### config.mk
export PLATFORM = asap7
export DESIGN_NAME = regfile_ctrl
export DESIGN_NICKNAME = d
export VERILOG_FILES = /design/src/rtl/regfile_ctrl_pkg.sv /design/src/rtl/regfile_ctrl_arb.sv /design/src/rtl/regfile_ctrl.sv
export SDC_FILE = /design/constraint.sdc
export NUM_CORES = 1
export LEC_CHECK = 0
export ABC_AREA = 0
export BUFFER_PORTS_ARGS = -buffer_cell BUFx2_ASAP7_75t_R
export CORE_MARGIN = 2
export CORE_UTILIZATION = 30
export CORNER = WC
export DETAILED_ROUTE_END_ITERATION = 8
export HOLD_SLACK_MARGIN = 5.0
export SLEW_MARGIN = 20
export SYNTH_ARGS = -nofsm -noshare
export SYNTH_HDL_FRONTEND = slang
export SYNTH_HIERARCHICAL = 1
export SYNTH_MINIMUM_KEEP_SIZE = 0
export SYNTH_SLANG_ARGS = --single-unit
### constraint.sdc
# times in ps, capacitances in fF
create_clock -name clk -period 1030 [get_ports clk]
set_input_delay 154.5 -clock clk [delete_from_list [all_inputs] [get_ports clk]]
set_output_delay 154.5 -clock clk [all_outputs]
set_load 0.5 [all_outputs]
### src/rtl/regfile_ctrl_pkg.sv
// Shared encodings and default widths for the register file sequencing controller.
// Used by regfile_ctrl and regfile_ctrl_arb.
package regfile_ctrl_pkg;

    localparam int DEF_NREQ   = 2;
    localparam int DEF_DATA_W = 32;
    localparam int DEF_ADDR_W = 4;

    typedef enum logic [1:0] {
        IDLE  = 2'd0,
        ISSUE = 2'd1,
        RESP  = 2'd2
    } state_t;

    typedef enum logic [1:0] {
        OP_RD  = 2'd0,
        OP_WR  = 2'd1,
        OP_CLR = 2'd2
    } op_t;

    // Width of a requester index; NREQ is limited to 2..4.
    function automatic int idx_width(input int n);
        return (n > 2) ? 2 : 1;
    endfunction

endpackage

### src/rtl/regfile_ctrl_arb.sv
// Combinational requester arbiter: one-hot grant plus grant index.
// REGFILE_CTRL_RR_EN selects round-robin from last_idx; otherwise lowest index wins.
module regfile_ctrl_arb
    import regfile_ctrl_pkg::*;
#(
    parameter int NREQ  = DEF_NREQ,
    parameter int IDX_W = idx_width(DEF_NREQ)
) (
    input  logic [NREQ-1:0]  req_valid,
`ifdef REGFILE_CTRL_RR_EN
    input  logic [IDX_W-1:0] last_idx,
`endif
    output logic [NREQ-1:0]  grant,
    output logic [IDX_W-1:0] grant_idx
);

`ifdef REGFILE_CTRL_RR_EN
    logic [IDX_W-1:0] cand;

    // Walk the search order backwards so the earliest candidate overwrites the rest.
    always_comb begin
        grant     = '0;
        grant_idx = '0;
        cand      = '0;
        for (int k = NREQ; k >= 1; k--) begin
            cand = IDX_W'((int'(last_idx) + k) % NREQ);
            if (req_valid[cand]) begin
                grant       = '0;
                grant[cand] = 1'b1;
                grant_idx   = cand;
            end
        end
    end
`else
    always_comb begin
        grant     = '0;
        grant_idx = '0;
        for (int i = NREQ - 1; i >= 0; i--) begin
            if (req_valid[i]) begin
                grant     = '0;
                grant[i]  = 1'b1;
                grant_idx = IDX_W'(i);
            end
        end
    end
`endif

endmodule

### src/rtl/regfile_ctrl.sv
// Sequencing controller/arbiter for the 16 x 32-bit register file command port.
// Define REGFILE_CTRL_RR_EN for round-robin arbitration (default: fixed priority).
module regfile_ctrl
    import regfile_ctrl_pkg::*;
#(
    parameter int NREQ   = DEF_NREQ,
    parameter int DATA_W = DEF_DATA_W,
    parameter int ADDR_W = DEF_ADDR_W
) (
    input  logic                     clk,
    input  logic                     rst_n,
    input  logic [NREQ-1:0]          req_valid,
    input  logic [NREQ-1:0]          req_we,
    input  logic [NREQ*ADDR_W-1:0]   req_addr,
    input  logic [NREQ*ADDR_W-1:0]   req_addr_b,
    input  logic [NREQ*DATA_W-1:0]   req_wdata,
    output logic [NREQ-1:0]          req_ready,
    input  logic                     clr_req,
    output logic                     clr_ready,
    output logic [NREQ-1:0]          rsp_valid,
    output logic [DATA_W-1:0]        rsp_rdata_a,
    output logic [DATA_W-1:0]        rsp_rdata_b,
    output logic                     rf_en,
    output logic                     rf_rd,
    output logic                     rf_wr,
    output logic                     rf_rst,
    output logic [ADDR_W-1:0]        rf_sel_i,
    output logic [ADDR_W-1:0]        rf_sel_o1,
    output logic [ADDR_W-1:0]        rf_sel_o2,
    output logic [DATA_W-1:0]        rf_wdata,
    input  logic [DATA_W-1:0]        rf_rdata_a,
    input  logic [DATA_W-1:0]        rf_rdata_b,
    output logic                     busy
);

    localparam int IDX_W = idx_width(NREQ);

    state_t             state;
    op_t                op;
    logic [IDX_W-1:0]   win_idx;
    logic [NREQ-1:0]    grant;
    logic [IDX_W-1:0]   grant_idx;
    logic [DATA_W-1:0]  hold_a;
    logic [DATA_W-1:0]  hold_b;
    logic               idle;
    logic               win_we;
    logic [ADDR_W-1:0]  win_addr;
    logic [ADDR_W-1:0]  win_addr_b;
    logic [DATA_W-1:0]  win_wdata;

`ifdef REGFILE_CTRL_RR_EN
    logic [IDX_W-1:0]   last_idx;
`endif

    regfile_ctrl_arb #(
        .NREQ  (NREQ),
        .IDX_W (IDX_W)
    ) u_arb (
        .req_valid (req_valid),
`ifdef REGFILE_CTRL_RR_EN
        .last_idx  (last_idx),
`endif
        .grant     (grant),
        .grant_idx (grant_idx)
    );

    // Gating with rst_n keeps the acceptance pulses low while reset is held.
    assign idle       = rst_n && (state == IDLE);
    assign clr_ready  = idle && clr_req;
    assign req_ready  = (idle && !clr_req) ? grant : '0;

    assign win_we     = req_we[grant_idx];
    assign win_addr   = req_addr[int'(grant_idx) * ADDR_W +: ADDR_W];
    assign win_addr_b = req_addr_b[int'(grant_idx) * ADDR_W +: ADDR_W];
    assign win_wdata  = req_wdata[int'(grant_idx) * DATA_W +: DATA_W];

    // The file's read data arrives during RESP; outside a read response the last read is held.
    assign rsp_rdata_a = (state == RESP && op == OP_RD) ? rf_rdata_a : hold_a;
    assign rsp_rdata_b = (state == RESP && op == OP_RD) ? rf_rdata_b : hold_b;

    always_ff @(posedge clk or negedge rst_n) begin
        if (!rst_n) begin
            state     <= IDLE;
            op        <= OP_RD;
            win_idx   <= '0;
            rf_en     <= 1'b0;
            rf_rd     <= 1'b0;
            rf_wr     <= 1'b0;
            rf_rst    <= 1'b0;
            rf_sel_i  <= '0;
            rf_sel_o1 <= '0;
            rf_sel_o2 <= '0;
            rf_wdata  <= '0;
            rsp_valid <= '0;
            busy      <= 1'b0;
            hold_a    <= '0;
            hold_b    <= '0;
`ifdef REGFILE_CTRL_RR_EN
            last_idx  <= IDX_W'(NREQ - 1);
`endif
        end else begin
            case (state)
                IDLE: begin
                    if (clr_ready) begin
                        op     <= OP_CLR;
                        rf_en  <= 1'b1;
                        rf_rst <= 1'b1;
                        busy   <= 1'b1;
                        state  <= ISSUE;
                    end else if (|req_ready) begin
                        win_idx <= grant_idx;
                        op      <= win_we ? OP_WR : OP_RD;
                        rf_en   <= 1'b1;
                        rf_wr   <= win_we;
                        rf_rd   <= !win_we;
                        if (win_we) begin
                            rf_sel_i <= win_addr;
                            rf_wdata <= win_wdata;
                        end else begin
                            rf_sel_o1 <= win_addr;
                            rf_sel_o2 <= win_addr_b;
                        end
`ifdef REGFILE_CTRL_RR_EN
                        last_idx <= grant_idx;
`endif
                        busy  <= 1'b1;
                        state <= ISSUE;
                    end
                end
                ISSUE: begin
                    rf_en     <= 1'b0;
                    rf_rd     <= 1'b0;
                    rf_wr     <= 1'b0;
                    rf_rst    <= 1'b0;
                    rf_sel_i  <= '0;
                    rf_sel_o1 <= '0;
                    rf_sel_o2 <= '0;
                    rf_wdata  <= '0;
                    if (op != OP_CLR) begin
                        rsp_valid <= NREQ'(1) << win_idx;
                    end
                    state <= RESP;
                end
                RESP: begin
                    rsp_valid <= '0;
                    if (op == OP_RD) begin
                        hold_a <= rf_rdata_a;
                        hold_b <= rf_rdata_b;
                    end
                    busy  <= 1'b0;
                    state <= IDLE;
                end
                default: begin
                    busy  <= 1'b0;
                    state <= IDLE;
                end
            endcase
        end
    end

endmodule

Yosys cells after proc, flatten, opt, wreduce, memory -nomap -nowiden
Index checks and enable logic that the tools add are counted.
{ "op_classes": {"magnitude_cmp": 1, "bitwise": 2, "shift": 4, "reduce_logical": 22, "eq_ne": 10, "mux": 45} }
{ "op_table": {"columns": ["cell", "n"], "rows": [
  ["32-bit two-way mux", 5],
  ["32-bit case mux with 2 select lines", 1],
  ["64-bit by 7-bit variable part select with 32-bit output", 1],
  ["4-bit two-way mux", 9],
  ["4-bit case mux with 2 select lines", 3],
  ["2-bit two-way mux", 8],
  ["8-bit by 4-bit variable part select with 4-bit output", 2],
  ["1-bit two-way mux", 12],
  ["2-bit != test, second input constant", 6],
  ["2-bit AND reduction", 6],
  ["1-bit case mux with 2 select lines", 5],
  ["2-bit case mux with 2 select lines", 2],
  ["4-bit AND reduction", 2],
  ["3-bit AND reduction", 2],
  ["2-bit nonzero test", 3],
  ["1-bit logical AND", 4],
  ["2-bit logical NOT", 2],
  ["3-bit by 2-bit != test with 1-bit output, second input constant", 1],
  ["2-bit by 1-bit equality test with 1-bit output, second input constant", 1],
  ["2-bit equality test, second input constant", 1],
  ["1-bit logical NOT", 2],
  ["1-bit by 2-bit less-than comparator with 1-bit output, second input constant", 1],
  ["2-bit by 1-bit != test with 1-bit output, second input constant", 1],
  ["1-bit inverter", 2],
  ["other kinds (2)", 2]
]} }
{ "totals": {"out_inout_bits": 118, "in_bits": 151, "regBits": 120} }

Depth between registers and ports, before layout
Gate-level depths: netlist of the first run.
{ "logic_depth": {"word_depth": 8, "depth_mapped": 8, "mapped_depth_nobuf": 6} }

Cells and area by module
The synthesis of the first run kept the hierarchy.
{ "modules_own_cells": {"columns": ["mod", "seq_area_each_um2", "instances", "area_each_um2", "cells_each"], "rows": [
  ["regfile_ctrl", 45.490, 1, 90.921, 618],
  ["regfile_ctrl_arb", 0.000, 1, 0.350, 4]
]} }

Worst setup path before layout of the first run
Ideal clock, no wire load.
{ "synth_timing": {"path_kind": "flip-flop to output port", "start": "register state[1]", "end": "output rsp_rdata_b[17]", "slack_ps": 544.7, "path_stages_with_launch": 7, "arrival_time_ps": 330.8, "path_cell_list": "DFFASRHQNx1 > INVx3 > AND4x1 > BUFx5 > BUFx6f > BUFx6f > OA21x2"} }
{ "synth_between": {"elab_chain_len": 3} }
{ "synth_lines": {"columns": ["element", "line", "source"], "rows": [
  ["start: declaration", "regfile_ctrl.sv:38", "state_t state;"],
  ["start signal: assignment", "regfile_ctrl.sv:83", "state <= IDLE;"],
  ["start signal: assignment", "regfile_ctrl.sv:109", "state <= ISSUE;"],
  ["start signal: assignment", "regfile_ctrl.sv:127", "state <= ISSUE;"],
  ["2-bit equality test", "regfile_ctrl.sv:79", "assign rsp_rdata_b = (state == RESP && op == OP_RD) ? rf_rdata_b : hold_b;"],
  ["1-bit logical AND", "regfile_ctrl.sv:79", null],
  ["32-bit two-way mux", "regfile_ctrl.sv:79", null],
  ["end: declaration", "regfile_ctrl.sv:22", "output logic [DATA_W-1:0] rsp_rdata_b,"]
]} }
No other way between the ends.

Worst setup path after layout of the first run
{ "layout_timing": {"start": "register state[1]", "end": "output rsp_rdata_b[21]"} }
Same word-level chain as after synthesis.

==> results.py, run 1 <==
metrics = {
    "floorplan": {
        "die_area_um2": 460,
        "num_rows": 64,
        "boundaryPins": 269,
        "chipHeight_um": 21.4,
        "floorplan.core_area_um2": 300,
        "initial_core_util_pct": 30.4,
        "chipWidth_um": 21.4,
    },
    "setup_path": {
        "critical-path-max-stage-delay_ps": 162,
        "worst_setup_path_start_kind": "flip-flop",
        "timing.critical_path.max_delay_family": "buffers and inverters",
        "critPathKind": "reg2out",
        "timing.critical_path.required_ps": 876,
        "critPathSlowestCell": "DFFASRHQNx1_ASAP7_75t_R",
        "setup.worst_path.end_class": "output pin",
        "timing.critical_path.cells": "INVx3 -> AND4x1 -> BUFx3 -> NOR2x1 -> AO21x2 -> BUFx2",
        "cp.buffers_inverters": 3,
        "crit_fanout": 39,
        "critPathArrivalTime_ps": 750,
    },
    "cts": {
        "clk_root_buffer_cell": "BUFx4_ASAP7_75t_R",
        "post-cts-setup-buffers": 0,
        "cts-buffers-inserted": 17,
        "worst_skew_pair.late_latency_ps": 121,
        "htreeDepth": 4,
        "cts_max_path_buffers": 2,
        "cts_tree": "built",
        "clkSlewWorstSetupHoldPaths_ps": 23,
        "clkSinkCount": 120,
        "post_cts.resized_instances": 0,
        "cts_hold_buffers": 0,
    },
    "pwr": {
        "p_leak_nw": 1210,
        "ir_drop_worst_vdd_v": 0.00108,
        "p_per_area_nw_per_um2": 3980,
    },
    "routing": {
        "drc": 0,
        "routedWlPerCell_um": 2.40,
        "detail_route.wirelength_um": 2680,
        "vias": 7300,
        "initialDrtViolationCount": 246,
        "detailedRoute.firstPassIterationCount": 4,
        "final_antenna_net_count": 0,
        "routed_via_density": 6.53,
    },
    "timing": {
        "fmaxAchievable_ghz": 1.11,
        "period_share_pct": 87.8,
        "tightestPinTransition_ps": 224,
        "post-route-min-period_ps": 905,
        "worst_hold_slack_ps": 56.8,
        "drv_slew": 0,
        "count_of_endpoints_failing_hold_in_the_final_timing_report": 0,
        "slew-limit-headroom_pct": 30.0,
        "tns_ps": 0,
        "finalSetupViolCount": 0,
        "rsz_0062_raised_after_global_routing": "no",
        "timing.clock.skew_ps": 7.41,
    },
    "synthesis": {
        "synth_area_leaders": "DFFASRHQNx1_ASAP7_75t_R 50%, AO21x1_ASAP7_75t_R 8.1%, AND2x2_ASAP7_75t_R 8.1%, NOR2x1_ASAP7_75t_R 6.6%, AO221x2_ASAP7_75t_R 5.3%",
        "synth_ff_type": "DFFASRHQNx1_ASAP7_75t_R",
        "mappedNetlistArea_um2": 91.3,
        "syn-instance-count": 622,
        "synthTopCellsByCount": "120 x DFFASRHQNx1_ASAP7_75t_R, 85 x AO21x1_ASAP7_75t_R, 84 x AND2x2_ASAP7_75t_R, 69 x NOR2x1_ASAP7_75t_R, 60 x INVx1_ASAP7_75t_R",
        "mean_instance_size_in_the_synthesized_netlist_um2": 0.147,
        "async_flop_share_pct": 100,
        "synth_most_common_cell": "DFFASRHQNx1_ASAP7_75t_R",
        "postSynthRegisterBits": 120,
        "post-synth-top-area-cell": "DFFASRHQNx1_ASAP7_75t_R",
        "yosys_warnings": 33,
        "synth_seq_area_share_pct": 49.8,
        "yosys.area.top_type_share_pct": 49.8,
        "synth.lib_cells_used.distinct": 33,
    },
    "place": {
        "count_of_buffers_inserted_at_the_top_level_ports": 268,
        "dp_hpwl_um": 2040,
        "globalplace.congestion": 0.568,
    },
    "grt": {
        "first_global_vias": 6481,
        "grt.m2_usage_pct": 15.3,
        "grt_start_max_net_pins": 65,
        "grt_overflow_total": 0,
        "global_route.usage.m4_pct": 5.00,
        "globalRoute.busiestLayer": "M2",
        "groute.usage.overall_pct": 6.87,
        "global_route_track_usage_on_m3_pct": 11.5,
        "grt_pass1_wl_um": 3950,
    },
    "finish": {
        "syn2layout_area_growth_pct": 32.0,
        "filler_cell_count": 1554,
        "final_nets": 1128,
        "antennaDiodeCount": 0,
        "layout-drive-gt1-share_pct": 47.5,
    },
    "flow_run": {
        "maxCapViolCount": 0,
    },
    "hold_path": {
        "min_path_type": "in2async",
    },
    "status": {
        "outcome": "finished clean",
    },
}
==> kinds of logic (layout without fill, tap and decap cells) <==
logic type	after synthesis	after routing	synth area share [%]
buffers and inverters	122	371	8.93
and+or+nand+nor	213	213	21.5
DFF	120	120	49.8
other	1	120	0.0479
AOI/OAI and AO/OA	166	166	19.7
==> cell usage in the layout, fill, tap and decap left out, drive strengths merged <==
cell type / Yosys / layout
AND2: 85 / 85
OA21: 2 / 2
BUF: 59 / 294
NOR2: 69 / 69
OR4: 1 / 1
AO32: 8 / 8
AO22: 2 / 2
AO221: 33 / 33
OA211: 4 / 4
OR5: 1 / 1
DFFASRHQN: 120 / 120
NAND2: 3 / 3
OR2: 2 / 2
AO21: 115 / 115
OR3: 6 / 6
AND4: 43 / 43
AND3: 3 / 3
AOI21: 1 / 1
CKINVDC: 0 / 2
INV: 63 / 75
TIEHI: 1 / 120
AO211: 1 / 1
==> flip-flops by register name, summed over array words and instances, names as in the netlist <==
name       cells
rf_rst         1
rf_sel_o1      4
rf_en          1
rsp_valid      2
rf_sel_i       4
rf_rd          1
hold_a        32
rf_wdata      32
state          2
rf_wr          1
op             2
hold_b        32
rf_sel_o2      4
win_idx        1
busy           1
==> path summary, 6_finish.rpt <==
| check | from | to | slack [ps] | depth (start not counted) |
|---|---|---|---|---|
| hold reg to reg | rf_en | rf_en | 102 | 2 |
| max in group asynchronous | rst_n | rf_wdata[29] | 751 | 2 |
| min in group clk | rf_rdata_a[12] | hold_a[12] | 63 | 2 |
| hold / removal | rst_n | hold_b[19] | 57 | 1 |
| setup reg to reg | state[1] | hold_b[21] | 420 | 4 |
| setup / recovery | state[1] | rsp_rdata_b[21] | 125 | 6 |
==> area by class of cell <==
cell class	instances	area (um^2)	share of cell area, %
clock buffer	18	3.54	2.94
clock inverter	14	1.85	1.54
inverter	63	2.81	2.34
multi-input combinational	379	37.6	31.2
sequential	120	45.5	37.7
tap	128	3.73	3.10
tie	120	5.25	4.36
timing repair buffer	276	20.2	16.8
==> worst reg2reg max path, stage by stage, from the launching register on <==
cell and delay [ps]:
DFFASRHQNx1_ASAP7_75t_R 162, INVx3_ASAP7_75t_R 102, AND4x1_ASAP7_75t_R 116, BUFx3_ASAP7_75t_R 112, AO21x2_ASAP7_75t_R 83
==> per-layer routing <==
metal | routed length [um] | up-vias
M5 | 139 | 4
M3 | 1080 | 558
M2 | 1030 | 3910
M6 | 0 | 0
M4 | 433 | 129
M1 | - | 2699
M7 | 0 | -
==> power by group <==
part / switching, mW / internal [mW]
clock network: 0.0531 / 0.0628
registers: 0.0172 / 0.159
logic: 0.0805 / 0.106
==> through the flow <==
stage | power (mW) | worst slack (ps) | instance area [um^2] | std cells | util (%)
floorplan | 0.296 | 545 | 96.5 | 741 | -
finish | 0.480 | 125 | 121 | 1118 | 40.1
global placement | 0.368 | 268 | 115 | 1086 | 38.3
global route | 0.501 | 90.4 | 121 | 1118 | 40.1
detailed placement | 0.369 | 254 | 115 | 1086 | 38.3
CTS | 0.486 | 122 | 121 | 1118 | 40.1
No activity file was read; power rests on OpenSTA's default activity.
==> inputs of run 2 (changes only) <==
- clock period: 1030 -> 920 ps (I/O delays scaled with it)
==> results.py, run 2 (synthesis results as in run 1) <==
metrics = {
    "timing": {
        "slew-limit-headroom_pct": 26.2,
        "timing.clock.skew_ps": 7.96,
        "drv_slew": 0,
        "count_of_endpoints_failing_hold_in_the_final_timing_report": 0,
        "worst_hold_slack_ps": 41.2,
        "rsz_0062_raised_after_global_routing": "no",
        "tightestPinTransition_ps": 236,
        "finalSetupViolCount": 0,
        "period_share_pct": 88.7,
        "setup_slack_ps": 104,
        "tns_ps": 0,
        "fmaxAchievable_ghz": 1.23,
        "post-route-min-period_ps": 816,
    },
    "routing": {
        "detail_route.wirelength_um": 2740,
        "final_antenna_net_count": 0,
        "detailedRoute.firstPassIterationCount": 4,
        "routed_via_density": 6.66,
        "vias": 7464,
        "drc": 0,
        "initialDrtViolationCount": 305,
        "routedWlPerCell_um": 2.45,
    },
    "finish": {
        "antennaDiodeCount": 0,
        "mostFrequentLayoutCell": "BUFx2_ASAP7_75t_R",
        "filler_cell_count": 1539,
        "layout-drive-gt1-share_pct": 47.6,
        "post_route_core_utilization_pct": 40.2,
        "biggest_registers_after_layout": "hold_a (32), hold_b (32), rf_wdata (32)",
        "syn2layout_area_growth_pct": 32.3,
        "final_cell_mix": "273 x BUFx2_ASAP7_75t_R, 120 x DFFASRHQNx1_ASAP7_75t_R, 120 x TIEHIx1_ASAP7_75t_R",
        "final_nets": 1131,
    },
    "cts": {
        "cts_tree": "built",
        "clkSlewWorstSetupHoldPaths_ps": 23,
        "cts_hold_buffers": 0,
        "cts_max_path_buffers": 2,
        "htreeDepth": 4,
        "post-cts-setup-buffers": 0,
        "worst_skew_pair.late_latency_ps": 121,
        "post_cts.resized_instances": 0,
        "clk_root_buffer_cell": "BUFx4_ASAP7_75t_R",
        "cts-buffers-inserted": 17,
        "clkSinkCount": 120,
    },
    "grt": {
        "first_global_vias": 6622,
        "grt_overflow_total": 0,
        "grt_start_max_net_pins": 53,
        "global_route.usage.m4_pct": 5.09,
        "global_route_track_usage_on_m3_pct": 11.8,
        "grt.m2_usage_pct": 15.3,
        "globalRoute.busiestLayer": "M2",
        "groute.usage.overall_pct": 7.00,
        "grt_pass1_wl_um": 4020,
    },
    "pwr": {
        "p_leak_nw": 1230,
        "ir_drop_worst_vdd_v": 0.00100,
        "totalPowerFinal_mw": 0.543,
        "p_per_area_nw_per_um2": 4490,
    },
    "floorplan": {
        "die_area_um2": 460,
        "chipWidth_um": 21.4,
        "boundaryPins": 269,
        "initial_core_util_pct": 30.4,
        "num_rows": 64,
        "chipHeight_um": 21.4,
        "floorplan.core_area_um2": 300,
    },
    "setup_path": {
        "critPathSlowestCell": "DFFASRHQNx1_ASAP7_75t_R",
        "timing.critical_path.max_delay_family": "buffers and inverters",
        "crit_fanout": 31,
        "r2r_end": "rf_wdata[24]",
        "worstReg2RegStart": "state[0]",
        "setup.worst_path.end_class": "output pin",
        "critical-path-max-stage-delay_ps": 162,
        "reg2regPathDepth": 5,
        "timing.critical_path.required_ps": 782,
        "cp.buffers_inverters": 3,
        "worst_setup_path_start_kind": "flip-flop",
        "critPathKind": "reg2out",
        "timing.critical_path.cells": "INVx3 -> AND4x1 -> BUFx3 -> NOR2x1 -> AO21x1 -> BUFx2",
        "timing.reg2reg.setup_slack_ps": 321,
        "critPathArrivalTime_ps": 678,
    },
    "place": {
        "globalplace.congestion": 0.560,
        "count_of_buffers_inserted_at_the_top_level_ports": 268,
        "dp_hpwl_um": 2070,
        "post-place-ws_ps": 235,
    },
    "hold_path": {
        "min_path_type": "in2async",
    },
    "flow_run": {
        "maxCapViolCount": 0,
    },
    "status": {
        "outcome": "finished clean",
    },
}
==> run 2: power breakdown <==
group,internal [mW],switching [mW]
clock network,0.0786,0.0559
registers,0.179,0.0192
logic,0.119,0.0907
total,0.376,0.166
==> run 2: through the flow <==
step | area (um^2) | cells
floorplan | 96.5 | 741
global placement | 115 | 1089
detailed placement | 115 | 1089
CTS | 121 | 1121
global route | 121 | 1121
finish | 121 | 1121
==> run 2: area by class of cell <==
type,instances,area (um^2),share of cell area [%]
multi-input cells,379,37.6,31.1
tie cells,120,5.25,4.35
repair buffers,279,20.5,17.0
clock inverters,11,1.25,1.04
inverters,63,2.81,2.33
well taps,128,3.73,3.09
flip-flops and latches,120,45.5,37.7
clock buffers,21,4.16,3.44
==> run 2: worst reg2reg max path, stage by stage (launching register included) <==
cell                     delay (ps)
DFFASRHQNx1_ASAP7_75t_R          87
BUFx2_ASAP7_75t_R               113
AND2x2_ASAP7_75t_R              149
BUFx2_ASAP7_75t_R               114
AND4x1_ASAP7_75t_R               70
AO221x2_ASAP7_75t_R              34
==> run 2: worst max path at each step <==
| stage | end | start | slack [ps] | depth (start not counted) |
|---|---|---|---|---|
| detailed placement | rsp_rdata_a[21] | state[1] | 235 | 6 |
| CTS | rsp_rdata_a[21] | state[1] | 101 | 6 |
| global route | rsp_rdata_a[21] | state[1] | 69 | 6 |
| finish | rsp_rdata_a[21] | state[1] | 104 | 6 |
| floorplan | rsp_rdata_b[17] | state[1] | 451 | 6 |
| global placement | rsp_rdata_a[18] | state[1] | 245 | 6 |
==> run 2: per-layer routing <==
metal / share of wire (%) / routed length (um)
M5: 5.6 / 154
M4: 17 / 471
M7: 0 / 0
M2: 37 / 1000
M3: 41 / 1110
M6: 0 / 0
